--- src/rtl/sar_pkg.sv ---
// sar_pkg -- shared definitions for the SAR conversion controller.
//   sar_state_e : controller state encoding (IDLE, SAMPLE, CONV, DONE)
//   DIV_MIN     : smallest legal clk-cycles-per-bit-period
//   NBITS_MIN / NBITS_MAX : legal conversion resolution range
//   max2()      : constant helper for sizing counters
package sar_pkg;

  localparam int DIV_MIN   = 4;
  localparam int NBITS_MIN = 2;
  localparam int NBITS_MAX = 16;

  typedef enum logic [1:0] {
    ST_IDLE,
    ST_SAMPLE,
    ST_CONV,
    ST_DONE
  } sar_state_e;

  function automatic int max2(input int a, input int b);
    return (a > b) ? a : b;
  endfunction

endpackage

--- src/rtl/sar_cmp_sync.sv ---
// sar_cmp_sync -- brings the asynchronous comparator outputs into the clk
// domain and forms the keep/clear decision for the current trial bit.
//   clk, rst : clock and synchronous active-high reset
//   vcp, vcn : raw comparator outputs (asynchronous)
//   keep     : 1 when the synchronised comparator says vin >= trial code
module sar_cmp_sync (
  input  logic clk,
  input  logic rst,
  input  logic vcp,
  input  logic vcn,
  output logic keep
);

  logic [1:0] sync_p;
  logic [1:0] sync_n;

  // NOTE: non-blocking assignments so each flop samples the previous stage's
  // old value; blocking here would collapse the two stages into one.
  always_ff @(posedge clk) begin
    if (rst) begin
      sync_p <= '0;
      sync_n <= '0;
    end else begin
      sync_p <= {sync_p[0], vcp};
      sync_n <= {sync_n[0], vcn};
    end
  end

  // Only a clean vcp=1/vcn=0 keeps the bit; an unresolved comparator
  // (both equal) is treated as "below" so the code errs low.
  assign keep = sync_p[1] & ~sync_n[1];

endmodule

--- src/rtl/sar_ctrl_n.sv ---
// sar_ctrl_n -- successive-approximation ADC controller.
//   Parameters: NBITS (resolution), DIV (clk cycles per bit period, even),
//               SAMP_CYC (sampling phase length in bit periods).
//   Inputs : clk, rst (sync, active-high), en, mode (0 single / 1 continuous),
//            start (single-shot trigger), vcp/vcn (async comparator).
//   Outputs: samp (sampling switch), clk_comp (comparator strobe),
//            dac_ctrl (trial code), dout (last result), dout_valid (1-cycle
//            pulse on dout update), busy, overrun (sticky dropped start).
module sar_ctrl_n
  import sar_pkg::*;
#(
  parameter int NBITS    = 8,
  parameter int DIV      = 4,
  parameter int SAMP_CYC = 4
) (
  input  logic             clk,
  input  logic             rst,
  input  logic             en,
  input  logic             mode,
  input  logic             start,
  input  logic             vcp,
  input  logic             vcn,
  output logic             samp,
  output logic             clk_comp,
  output logic [NBITS-1:0] dac_ctrl,
  output logic [NBITS-1:0] dout,
  output logic             dout_valid,
  output logic             busy,
  output logic             overrun
);

  if (NBITS < NBITS_MIN || NBITS > NBITS_MAX) begin : g_bad_nbits
    $error("sar_ctrl_n: NBITS out of range");
  end
  if (DIV < DIV_MIN || (DIV % 2) != 0) begin : g_bad_div
    $error("sar_ctrl_n: DIV must be even and >= DIV_MIN");
  end
  if (SAMP_CYC < 1) begin : g_bad_samp
    $error("sar_ctrl_n: SAMP_CYC must be >= 1");
  end

  localparam int CW = $clog2(DIV);
  localparam int PW = $clog2(max2(SAMP_CYC, NBITS));
  localparam int IW = $clog2(NBITS);

  localparam logic [CW-1:0]    CNT_LAST  = CW'(DIV - 1);
  localparam logic [CW-1:0]    CNT_HALF  = CW'(DIV / 2);
  localparam logic [PW-1:0]    SAMP_LAST = PW'(SAMP_CYC - 1);
  localparam logic [PW-1:0]    CONV_LAST = PW'(NBITS - 1);
  localparam logic [NBITS-1:0] MIDSCALE  = {1'b1, {(NBITS-1){1'b0}}};

  sar_state_e       state;
  sar_state_e       state_nxt;
  logic [CW-1:0]    cnt;       // position inside the current bit period
  logic [PW-1:0]    per_cnt;   // bit periods elapsed in SAMPLE / CONV
  logic [IW-1:0]    bit_idx;   // trial bit under decision in CONV
  logic [NBITS-1:0] dac_dec;   // trial code after this period's decision
  logic             keep;
  logic             period_end;

  sar_cmp_sync u_cmp_sync (
    .clk  (clk),
    .rst  (rst),
    .vcp  (vcp),
    .vcn  (vcn),
    .keep (keep)
  );

  assign period_end = (cnt == CNT_LAST);

  // NOTE: every variable assigned in an always_comb gets a default first,
  // so no path leaves it unassigned and no latch is inferred.
  always_comb begin
    state_nxt = state;
    case (state)
      ST_IDLE:   if (en && (mode || start)) state_nxt = ST_SAMPLE;
      ST_SAMPLE: if (!en) state_nxt = ST_IDLE;
                 else if (period_end && per_cnt == SAMP_LAST) state_nxt = ST_CONV;
      ST_CONV:   if (!en) state_nxt = ST_IDLE;
                 else if (period_end && per_cnt == CONV_LAST) state_nxt = ST_DONE;
      ST_DONE:   state_nxt = (en && mode) ? ST_SAMPLE : ST_IDLE;
      default:   state_nxt = ST_IDLE;
    endcase
  end

  // Resolve bit k and raise bit k-1 in the same edge, so the next trial
  // code is on the DAC from the first cycle of the following bit period.
  always_comb begin
    bit_idx          = IW'(NBITS - 1) - IW'(per_cnt);
    dac_dec          = dac_ctrl;
    dac_dec[bit_idx] = keep;
    if (bit_idx != '0) dac_dec[bit_idx - IW'(1)] = 1'b1;
  end

  always_ff @(posedge clk) begin
    if (rst) state <= ST_IDLE;
    else     state <= state_nxt;
  end

  always_ff @(posedge clk) begin
    if (rst) begin
      cnt      <= '0;
      per_cnt  <= '0;
      dac_ctrl <= '0;
      dout     <= '0;
      overrun  <= 1'b0;
    end else begin
      if (start && !mode && state != ST_IDLE) overrun <= 1'b1;

      // Counters restart on every state change so each phase starts aligned.
      if (state_nxt != state || state_nxt == ST_IDLE) begin
        cnt     <= '0;
        per_cnt <= '0;
      end else if (period_end) begin
        cnt     <= '0;
        per_cnt <= per_cnt + 1'b1;
      end else begin
        cnt <= cnt + 1'b1;
      end

      case (state_nxt)
        ST_IDLE:   dac_ctrl <= '0;
        ST_SAMPLE: dac_ctrl <= MIDSCALE;
        default:   if (state == ST_CONV && period_end) dac_ctrl <= dac_dec;
      endcase

      if (state == ST_CONV && state_nxt == ST_DONE) dout <= dac_dec;
    end
  end

  assign samp       = (state == ST_SAMPLE);
  assign busy       = (state != ST_IDLE);
  assign dout_valid = (state == ST_DONE);
  assign clk_comp   = (state == ST_CONV) && (cnt < CNT_HALF);

endmodule
--- config.mk ---
export PLATFORM = ihp-sg13g2
export DESIGN_NAME = sar_ctrl_n
export DESIGN_NICKNAME = d
export VERILOG_FILES = /design/src/rtl/sar_pkg.sv /design/src/rtl/sar_cmp_sync.sv /design/src/rtl/sar_ctrl_n.sv
export SDC_FILE = /design/constraint.sdc
export NUM_CORES = 1
export LEC_CHECK = 0
export CAP_MARGIN = 30
export CELL_PAD_IN_SITES_DETAIL_PLACEMENT = 2
export CELL_PAD_IN_SITES_GLOBAL_PLACEMENT = 2
export CORE_MARGIN = 20
export CORE_UTILIZATION = 40
export DETAILED_ROUTE_END_ITERATION = 10
export DONT_BUFFER_PORTS = 1
export GPL_TIMING_DRIVEN = 0
export PLACE_DENSITY = 0.85
export SLEW_MARGIN = 30
export SYNTH_ARGS = -nofsm -noshare
export SYNTH_HDL_FRONTEND = slang
export SYNTH_SLANG_ARGS = --single-unit
--- constraint.sdc ---
create_clock -name clk -period 1.2 [get_ports clk]
set_input_delay 0.24 -clock clk [delete_from_list [all_inputs] [get_ports clk]]
set_output_delay 0.24 -clock clk [all_outputs]
set_load 0.005 [all_outputs]
==> run metrics, run 1 <==
status finished clean; Sw Ratio a little over an eighth; Comb power frac roughly 2.7%; routed wire length 5474 µm; Initial Utilization between 40% and 50%; Reg2Reg Launch Point per_cnt[0]; cell mode on critical path buf_16; DR vias approximately 1100; setup violators final 0; hold path depth 1; vias per cell 5.668; Fmax achieved 0.8779 GHz; crit path launch type flip-flop; initial antenna violation count 0; RR Endpoint dout[7]; wire length on Metal2 between 3000 and 4000 µm; Crit-path slowest cell dfrbpq_2; post-synth top area share 53.06%; CP Class reg2reg; largest net degree at the start of global routing 9; clock share of power 20.5%; Leakage 194.0 nW; Die X-Extent 120.4 µm; die height around 120 µm; CTS Sinks 28; tap cells 0; placed cell area ~2800 µm²; top cell family by delay on the critical path simple AND/OR/NAND/NOR gates; multi-input combinational cell area about 1100 µm²; Register-to-Register Path Depth 8; Pint 1.440 mW; row count 20; Cell Area, Synth approximately 2600 µm²; WL/cell between 20 and 30 µm; Crit. Startpoint per_cnt[0]; CTS tree built; register area between 1000 and 1500 µm²; ratio of final minimum period to clock period 94.93%; DRC 0; Least-Margin Pin Slew approximately 0.23 ns; Placeable Area ~6000 µm²; Post-Route Setup TNS 0 ns; CTS Buf Count 5; Crit path buffers/inverters 3; synth unique cells 29; Die ar. 14500 µm²; Post-DP HPWL 4248 µm; pins over their fanout limit 0; Worst Setup End Kind flip-flop; routability cong. 0.5037; vias in the first global route about 1300; slowest stage delay, CP approximately 0.22 ns; Reg2Reg Setup Slack between 0.06 and 0.07 ns; router iterations before antenna repair 4; Design Area, Final ~3100 µm²; pwr/cell area between 500 and 600 nW/µm²; largest area contributor in the netlist dfrbpq_1; PortBufs 0; GRT Total Usage roughly 5.3%; Cell Chain, Critical Path buf_16 > and4_2 > nand4_1 > buf_4 > buf_16 > nor2_2 > a21oi_1 > nor2_1; first-pass GRT wire length about 8400 µm; WHS Endpoint u_cmp_sync.sync_p[0]; proportion of layout cells with a drive suffix above 1 around 13%; Final Critical Period ~1.1 ns; iteration-0 DRC count of the detailed router 44; cts hold-fix bufs 0; crit-path max FO 8; Req. time, crit path 1.27 ns; number of nets with antenna violations after routing 0; FILL cells between 300 and 400; Yosys reg bits 28; Min-Delay Startpoint vcp; Seq pwr share between 70% and 80%; Setup WS post-layout approximately 0.06 ns; Mapped Cells about 150; maximum capacitance violations 0; critical path arrival 1.21 ns; switching power 220.6 µW; yosys warns 1; Max-slew headroom 90.83%; Fin Clk Skew between 0.002 and 0.003 ns; pre-CTS setup slack -0.3538 ns; total gr overflow 0; Metal4 wire length roughly 23 µm; DR WL Metal3 approximately 2400 µm; CTS root buf buf_4; VDD IR max 4.529 mV; sequential cell area fraction in the yosys report 53.06%; # nets final around 210; Worst-path clk slew 0.05 ns; final hold violations 0; Pins Over Slew Limit 0; Top Ports 28; synth top area cells dfrbpq_1 (53%), a21oi_1 (6.0%), nor2_1 (5.6%), nand2_1 (5.3%), mux2_1 (3.5%); Clock Path Buffers 2; Max H-tree Level 2; insertion delay to the later sink of the worst-skew pair ~0.19 ns; antenna cells 0; hold crit path type in2reg; Area Overhead vs Synth 18.81%; Mean Syn Cell Area between 15 and 20 µm²
[registers in the layout, indices dropped and copies added, names as in the netlist]
signal / cells
dac_ctrl: 8
dout: 8
per_cnt: 3
cnt: 2
state: 2
u_cmp_sync.sync_n: 2
u_cmp_sync.sync_p: 2
overrun: 1
[cell usage after synthesis, drive strengths merged]
| master | number |
|---|---|
| a21o | 1 |
| a21oi | 18 |
| a221oi | 1 |
| a22oi | 5 |
| and2 | 2 |
| and4 | 1 |
| buf | 7 |
| dfrbpq | 28 |
| inv | 3 |
| mux2 | 5 |
| nand2 | 19 |
| nand2b | 6 |
| nand3 | 2 |
| nand3b | 2 |
| nand4 | 2 |
| nor2 | 21 |
| nor2b | 8 |
| nor3 | 6 |
| o21ai | 8 |
| or2 | 3 |
| tiehi | 1 |
| xnor2 | 2 |
| xor2 | 2 |
[cell usage in the layout, fill, tap and decap left out, types with 3 or more instances in the layout]
cell type  Yosys  layout
a21oi_1       17      17
a22oi_1        5       5
buf_1          3      16
buf_2          0       3
buf_4          1       6
dfrbpq_1      28      24
dfrbpq_2       0       4
inv_1          3       3
mux2_1         5       5
nand2_1       19      18
nand2b_1       6       5
nor2_1        20      20
nor2b_1        7       6
nor3_1         5       4
o21ai_1        8       8
or2_1          3       3
tiehi          1      28
[through the flow]
| stage | hold WS, ns | total power, mW | instances | util, % |
|---|---|---|---|---|
| global placement | 0.2473 | 1.331 | 180 | 45.90 |
| global route | 0.1148 | 1.717 | 202 | 50.69 |
| CTS | 0.1239 | 1.669 | 197 | 49.88 |
| floorplan | 0.2464 | 1.325 | 180 | - |
| finish | 0.1313 | 1.661 | 202 | 50.69 |
| detailed placement | 0.2521 | 1.335 | 186 | 46.62 |
[area by class of cell]
class | instances | area share, %
buffer | 4 | 1.181
clock buffer | 5 | 2.363
inverter | 3 | 0.5316
multi-input combinational | 114 | 35.97
sequential | 28 | 44.89
tie | 28 | 6.615
timing repair buffer | 20 | 8.447
[power groups by stage]
stage	sequential (mW)	combinational, mW	clock (mW)
3_5_place_dp	1.29	0.0434	0
6_report	1.28	0.0454	0.340
5_1_grt	1.27	0.0518	0.392
4_1_cts	1.27	0.0437	0.352
3_3_place_gp	1.29	0.0399	0
2_1_floorplan	1.29	0.0346	0
[how the worst max path moves through the flow]
stage,to,slack [ns],cells after the start
after floorplan,dac_ctrl[0],0.17,7
after global placement,dac_ctrl[6],0.01,6
after detailed placement,dout[7],-0.35,10
after CTS,dout[7],0.002,7
after global routing,dac_ctrl[4],-0.03,6
final,dout[7],0.06,8
[cells by family (layout without fill, tap and decap cells)]
| kind of cell | after synthesis | after routing | synth area share (%) |
|---|---|---|---|
| buffers and inverters | 10 | 32 | 4.772 |
| AND/OR/NAND/NOR | 72 | 72 | 23.65 |
| flip-flops | 28 | 28 | 53.06 |
| other | 1 | 28 | 0.2807 |
| XOR/XNOR | 4 | 4 | 2.246 |
| AO/OA/AOI/OAI | 33 | 33 | 12.48 |
| multiplexers | 5 | 5 | 3.509 |
[layer usage]
metal / up-vias / track usage, % / share of wire [%]
Metal1: 613 / - / -
Metal2: 526 / 13.67 / 56
Metal3: 6 / 8.338 / 43
Metal4: 0 / 0 / 0.42
Metal5: - / 0 / 0
[repair_timing]
| item | CTS | global route |
|---|---|---|
| pin swaps | 3 | 7 |
| setup buffers | 8 | 6 |
| resized for setup | 13 | 8 |
| endpoints found under the setup margin | 21 | 20 |
Note: power is estimated with default switching activity, not from simulation.
==> run 2, diff against run 1 <==
- BUFFER_PORTS_ARGS: unset -> -buffer_cell sg13g2_buf_1
- CORE_UTILIZATION: 40 -> 36
- DONT_BUFFER_PORTS: 1 -> unset
- clock period: 1.2 -> 1.1 ns (I/O delays scaled with it)
==> run 2 against run 1 <==
Effect of this change: the flow now finishes with violations (setup timing); fmax increased by 0.59%; hold slack improved by 0.028 ns; clock-buffer cell count unchanged; first-iteration DRC count decreased by 9.1%; non-clock buffer count increased by 33; sequential power increased by 9%; largest power group unchanged.
==> run metrics, run 2 (synthesis results as in run 1) <==
Fin Clk Skew about 0.0066 ns; DRC 0; Post-DP HPWL approximately 4600 µm; Initial Utilization between 30% and 40%; post-layout util 50.32%; CTS tree built; Pins Over Slew Limit 0; routability cong. approximately 0.5; Die X-Extent 124.7 µm; Least-Margin Pin Slew ~0.21 ns; row count 21; Metal4 wire length between 80 and 90 µm; GRT Total Usage between 5 and 6%; tap cells 0; Setup WS post-layout -0.03241 ns; Die ar. about 16000 µm²; cts hold-fix bufs 0; Fmax achieved 0.8831 GHz; first-pass GRT wire length between 9000 and 10000 µm; Clock Path Buffers 2; Area Overhead vs Synth 30.53%; wire length on Metal2 approximately 3600 µm; ratio of final minimum period to clock period 102.9%; Max H-tree Level 2; DR vias roughly 1300; setup violators final 4; total power about 1.8 mW; largest net degree at the start of global routing 9; DR WL Metal3 between 2000 and 3000 µm; WL/cell 26.17 µm; vias in the first global route 1408; initial antenna violation count 0; routed wire length between 6000 and 7000 µm; placed cell area between 3000 and 4000 µm²; final hold violations 0; VDD IR max roughly 4.0 mV; router iterations before antenna repair 6; Post-Route Setup TNS -0.1004 ns; CP Class reg2reg; Worst Setup End Kind flip-flop; CTS root buf buf_4; failing checks setup timing; Reg2Reg Setup Slack -0.03 ns; placed insts between 200 and 250; most frequent cells in the layout buf_1 (45), tiehi (28), dfrbpq_1 (23); pins over their fanout limit 0; vias per cell approximately 5.5; number of nets with antenna violations after routing 0; iteration-0 DRC count of the detailed router 40; proportion of layout cells with a drive suffix above 1 between 10% and 20%; crit path launch type flip-flop; RSZ-0062 raised after global routing true; Leakage between 200 and 250 nW; Register-to-Register Path Depth 7; total gr overflow 0; Max-slew headroom 91.66%; insertion delay to the later sink of the worst-skew pair ~0.20 ns; CTS Buf Count 5; Worst-path clk slew approximately 0.050 ns; # nets final approximately 240; Req. time, crit path approximately 1.2 ns; status finished with violations; hold crit path type in2reg; Top Ports 28; Design Area, Final between 3000 and 4000 µm²; pwr/cell area about 550 nW/µm²; critical path arrival roughly 1.2 ns; biggest registers after layout dac_ctrl: 8 flops, dout: 8 flops, per_cnt: 3 flops; PortBufs 27; Reg2Reg Launch Point per_cnt[1]; CTS Sinks 28; Final Critical Period approximately 1.1 ns; maximum capacitance violations 0; Placeable Area 6706 µm²; crit-path max FO 7; RR Endpoint dac_ctrl[4]; Crit. Startpoint per_cnt[1]; die height around 120 µm; most common cell after layout, fill and taps aside buf_1; antenna cells 0; fin cells ~240; crit path to dac_ctrl[4]
==> run 2: per-stage QoR <==
stage / setup slack [ns] / hold WS [ns]
final: -0.03241 / 0.1590
after global routing: -0.09461 / 0.1479
after CTS: -0.04603 / 0.1517
after detailed placement: -0.4524 / 0.2526
after global placement: -0.05760 / 0.2476
after floorplan: 0.07485 / 0.2464
==> run 2: layout make-up <==
type	instances	area, µm²
buffer	4	36.29
clock buffer	5	72.58
multi-input combinational	114	1176
timing repair buffer	53	489.9
tie	28	203.2
inverter	3	16.33
fill	441	3331
sequential	28	1381
==> run 2: critical path, stage by stage (launching register included) <==
cell,delay [ns]
dfrbpq_2,0.21
buf_8,0.07
and4_2,0.20
nand3_1,0.14
a21oi_2,0.12
buf_8,0.11
a22oi_1,0.08
nor2_1,0.08
==> run 2: worst min path at each step <==
| stage | from | endpoint | slack, ns | depth (start not counted) |
|---|---|---|---|---|
| after floorplan | u_cmp_sync.sync_n[0] | u_cmp_sync.sync_n[1] | 0.25 | 1 |
| after global placement | u_cmp_sync.sync_n[0] | u_cmp_sync.sync_n[1] | 0.25 | 1 |
| after detailed placement | u_cmp_sync.sync_n[0] | u_cmp_sync.sync_n[1] | 0.25 | 1 |
| after CTS | vcn | u_cmp_sync.sync_n[0] | 0.15 | 2 |
| after global routing | vcn | u_cmp_sync.sync_n[0] | 0.15 | 2 |
| final | vcn | u_cmp_sync.sync_n[0] | 0.16 | 2 |
==> run 2: timing repair <==
item                       CTS  global route
setup buffers               11            11
pin swaps                    8            16
gates resized for setup     21            18
setup endpoints to repair   23            23
==> run 2: metal layers <==
layer   GRT usage, %  share of wire (%)
Metal5             0                  0
Metal4       0.06020                1.3
Metal3         8.104                 41
Metal2         14.15                 58
==> run 2: power by group <==
group	switching, mW	total, mW	internal (mW)
logic	0.0408	0.0642	0.0234
clock network	0.225	0.394	0.169
registers	0.00514	1.39	1.38
total	0.271	1.85	1.58
==> run 3, diff against run 2 <==
- PLACE_DENSITY: 0.85 -> unset
- PLACE_DENSITY_LB_ADDON: unset -> 0.1
==> run 3 against run 2 <==
Effect of this change: the run still ends with setup timing unresolved; non-clock buffer count grew 6; largest power group unchanged; sequential share of layout area shrank 0.47 points; largest cell class unchanged; global-route usage grew 0.078 points; first-iteration DRC count grew 60%; cell count grew 2.6%; sequential power is essentially flat; via count grew 2.4%; routed wire length grew 3.6%; hold slack gained 0.0079 ns.
==> run metrics, run 3 (synthesis results as in run 1) <==
Fmax achieved around 0.9 GHz; CTS tree built; CTS Buf Count 5; Max H-tree Level 2; router iterations before antenna repair 4; maximum capacitance violations 0; Top Ports 28; failing checks setup timing; Initial Utilization ~39%; Least-Margin Pin Slew approximately 0.33 ns; GRT Total Usage 5.464%; pwr/cell area about 540 nW/µm²; FILL cells around 450; proportion of layout cells with a drive suffix above 1 between 10% and 20%; final hold violations 0; placed cell area around 3000 µm²; Reg2Reg Setup Slack -0.01 ns; Final Critical Period around 1.1 ns; Leakage roughly 210 nW; tap cells 0; initial antenna violation count 0; PortBufs 27; biggest registers after layout dac_ctrl: 8 flops, dout: 8 flops, per_cnt: 3 flops; post-layout util around 50%; most common cell after layout, fill and taps aside buf_1; pins over their fanout limit 0; critical path arrival 1.19 ns; largest net degree at the start of global routing 9; Worst Setup End Kind flip-flop; RSZ-0062 raised after global routing true; setup violators final 6; DRC 0; Design Area, Final approximately 3400 µm²; CTS root buf buf_4; cell mode on critical path nand2_2; crit-path max FO 5; Setup WS post-layout -0.01394 ns; CTS Sinks 28; slowest stage delay, CP about 0.22 ns; pre-CTS setup slack -0.4180 ns; VDD IR max approximately 5 mV; number of nets with antenna violations after routing 0; # nets final between 200 and 300; Cell Chain, Critical Path and4_2 > buf_2 > buf_8 > nand2_2 > nor3_2 > nand2_2 > a21oi_2; crit path launch type flip-flop; Die X-Extent around 120 µm; CP Class reg2reg; most frequent cells in the layout buf_1 (53), tiehi (28), dfrbpq_1 (22); Min Hold Slack 0.1669 ns; Crit path buffers/inverters 2; hold crit path type in2reg; top cell family by delay on the critical path simple AND/OR/NAND/NOR gates; Clock Path Buffers 2; Worst-path clk slew about 0.050 ns; first-pass GRT wire length between 9000 and 10000 µm; Pins Over Slew Limit 0; Crit-path slowest cell dfrbpq_2; Post-DP HPWL 4418 µm; vias per cell 5.498; row count 21; die height roughly 120 µm; iteration-0 DRC count of the detailed router 64; ratio of final minimum period to clock period 101.3%; Placeable Area ~6700 µm²; antenna cells 0; DR vias between 1000 and 1500; Die ar. approximately 16000 µm²; total power ~1.9 mW; vias in the first global route about 1400; routed wire length around 6400 µm; Req. time, crit path 1.18 ns; total gr overflow 0; WL/cell ~26 µm; routability cong. between 0.5 and 0.6; cts hold-fix bufs 0; Fin Clk Skew approximately 0.009 ns; status finished with violations; Max-slew headroom between 80% and 90%; insertion delay to the later sink of the worst-skew pair roughly 0.2 ns; Area Overhead vs Synth 32.21%
[run 3: layout make-up]
cell class              count  area [µm²]  area share (%)
tie cells                  28       203.2           5.945
inverters                   3       16.33          0.4777
multi-input cells         114        1168           34.18
flip-flops and latches     28        1383           40.45
clock buffers               5       72.58           2.123
repair buffers             59       537.1           15.71
plain buffers               4       38.10           1.115
[run 3: routing by layer]
metal	part of all wire, %	wire, µm	global-route usage, %	up-vias
Metal1	-	-	-	690
Metal5	0	0	0	-
Metal2	58	3726	14.39	627
Metal3	41	2624	8.240	8
Metal4	0.36	23	0	0
[run 3: what timing repair did]
action,CTS,global route
pin swaps,20,11
setup buffers,13,17
resized for setup,24,22
setup endpoints to repair,23,21
[run 3: per-stage QoR]
step | std cells | setup TNS (ns)
CTS | 227 | -1.375
floorplan | 180 | 0
detailed placement | 213 | -5.616
finish | 241 | -0.04327
global route | 241 | -0.9655
global placement | 207 | -0.7135
[run 3: where the power goes]
group | switching [mW] | internal (mW) | total, mW
clock network | 0.229 | 0.169 | 0.398
logic | 0.0425 | 0.0248 | 0.0673
registers | 0.00444 | 1.38 | 1.39
total | 0.276 | 1.58 | 1.85
[run 3: path summary, 6_finish.rpt]
path              depth (start not counted)                    to                 start
hold / removal                            2  u_cmp_sync.sync_p[0]                   vcp
setup reg to reg                          7               dout[0]                cnt[1]
setup / recovery                          7               dout[0]                cnt[1]
hold reg to reg                           1  u_cmp_sync.sync_n[1]  u_cmp_sync.sync_n[0]
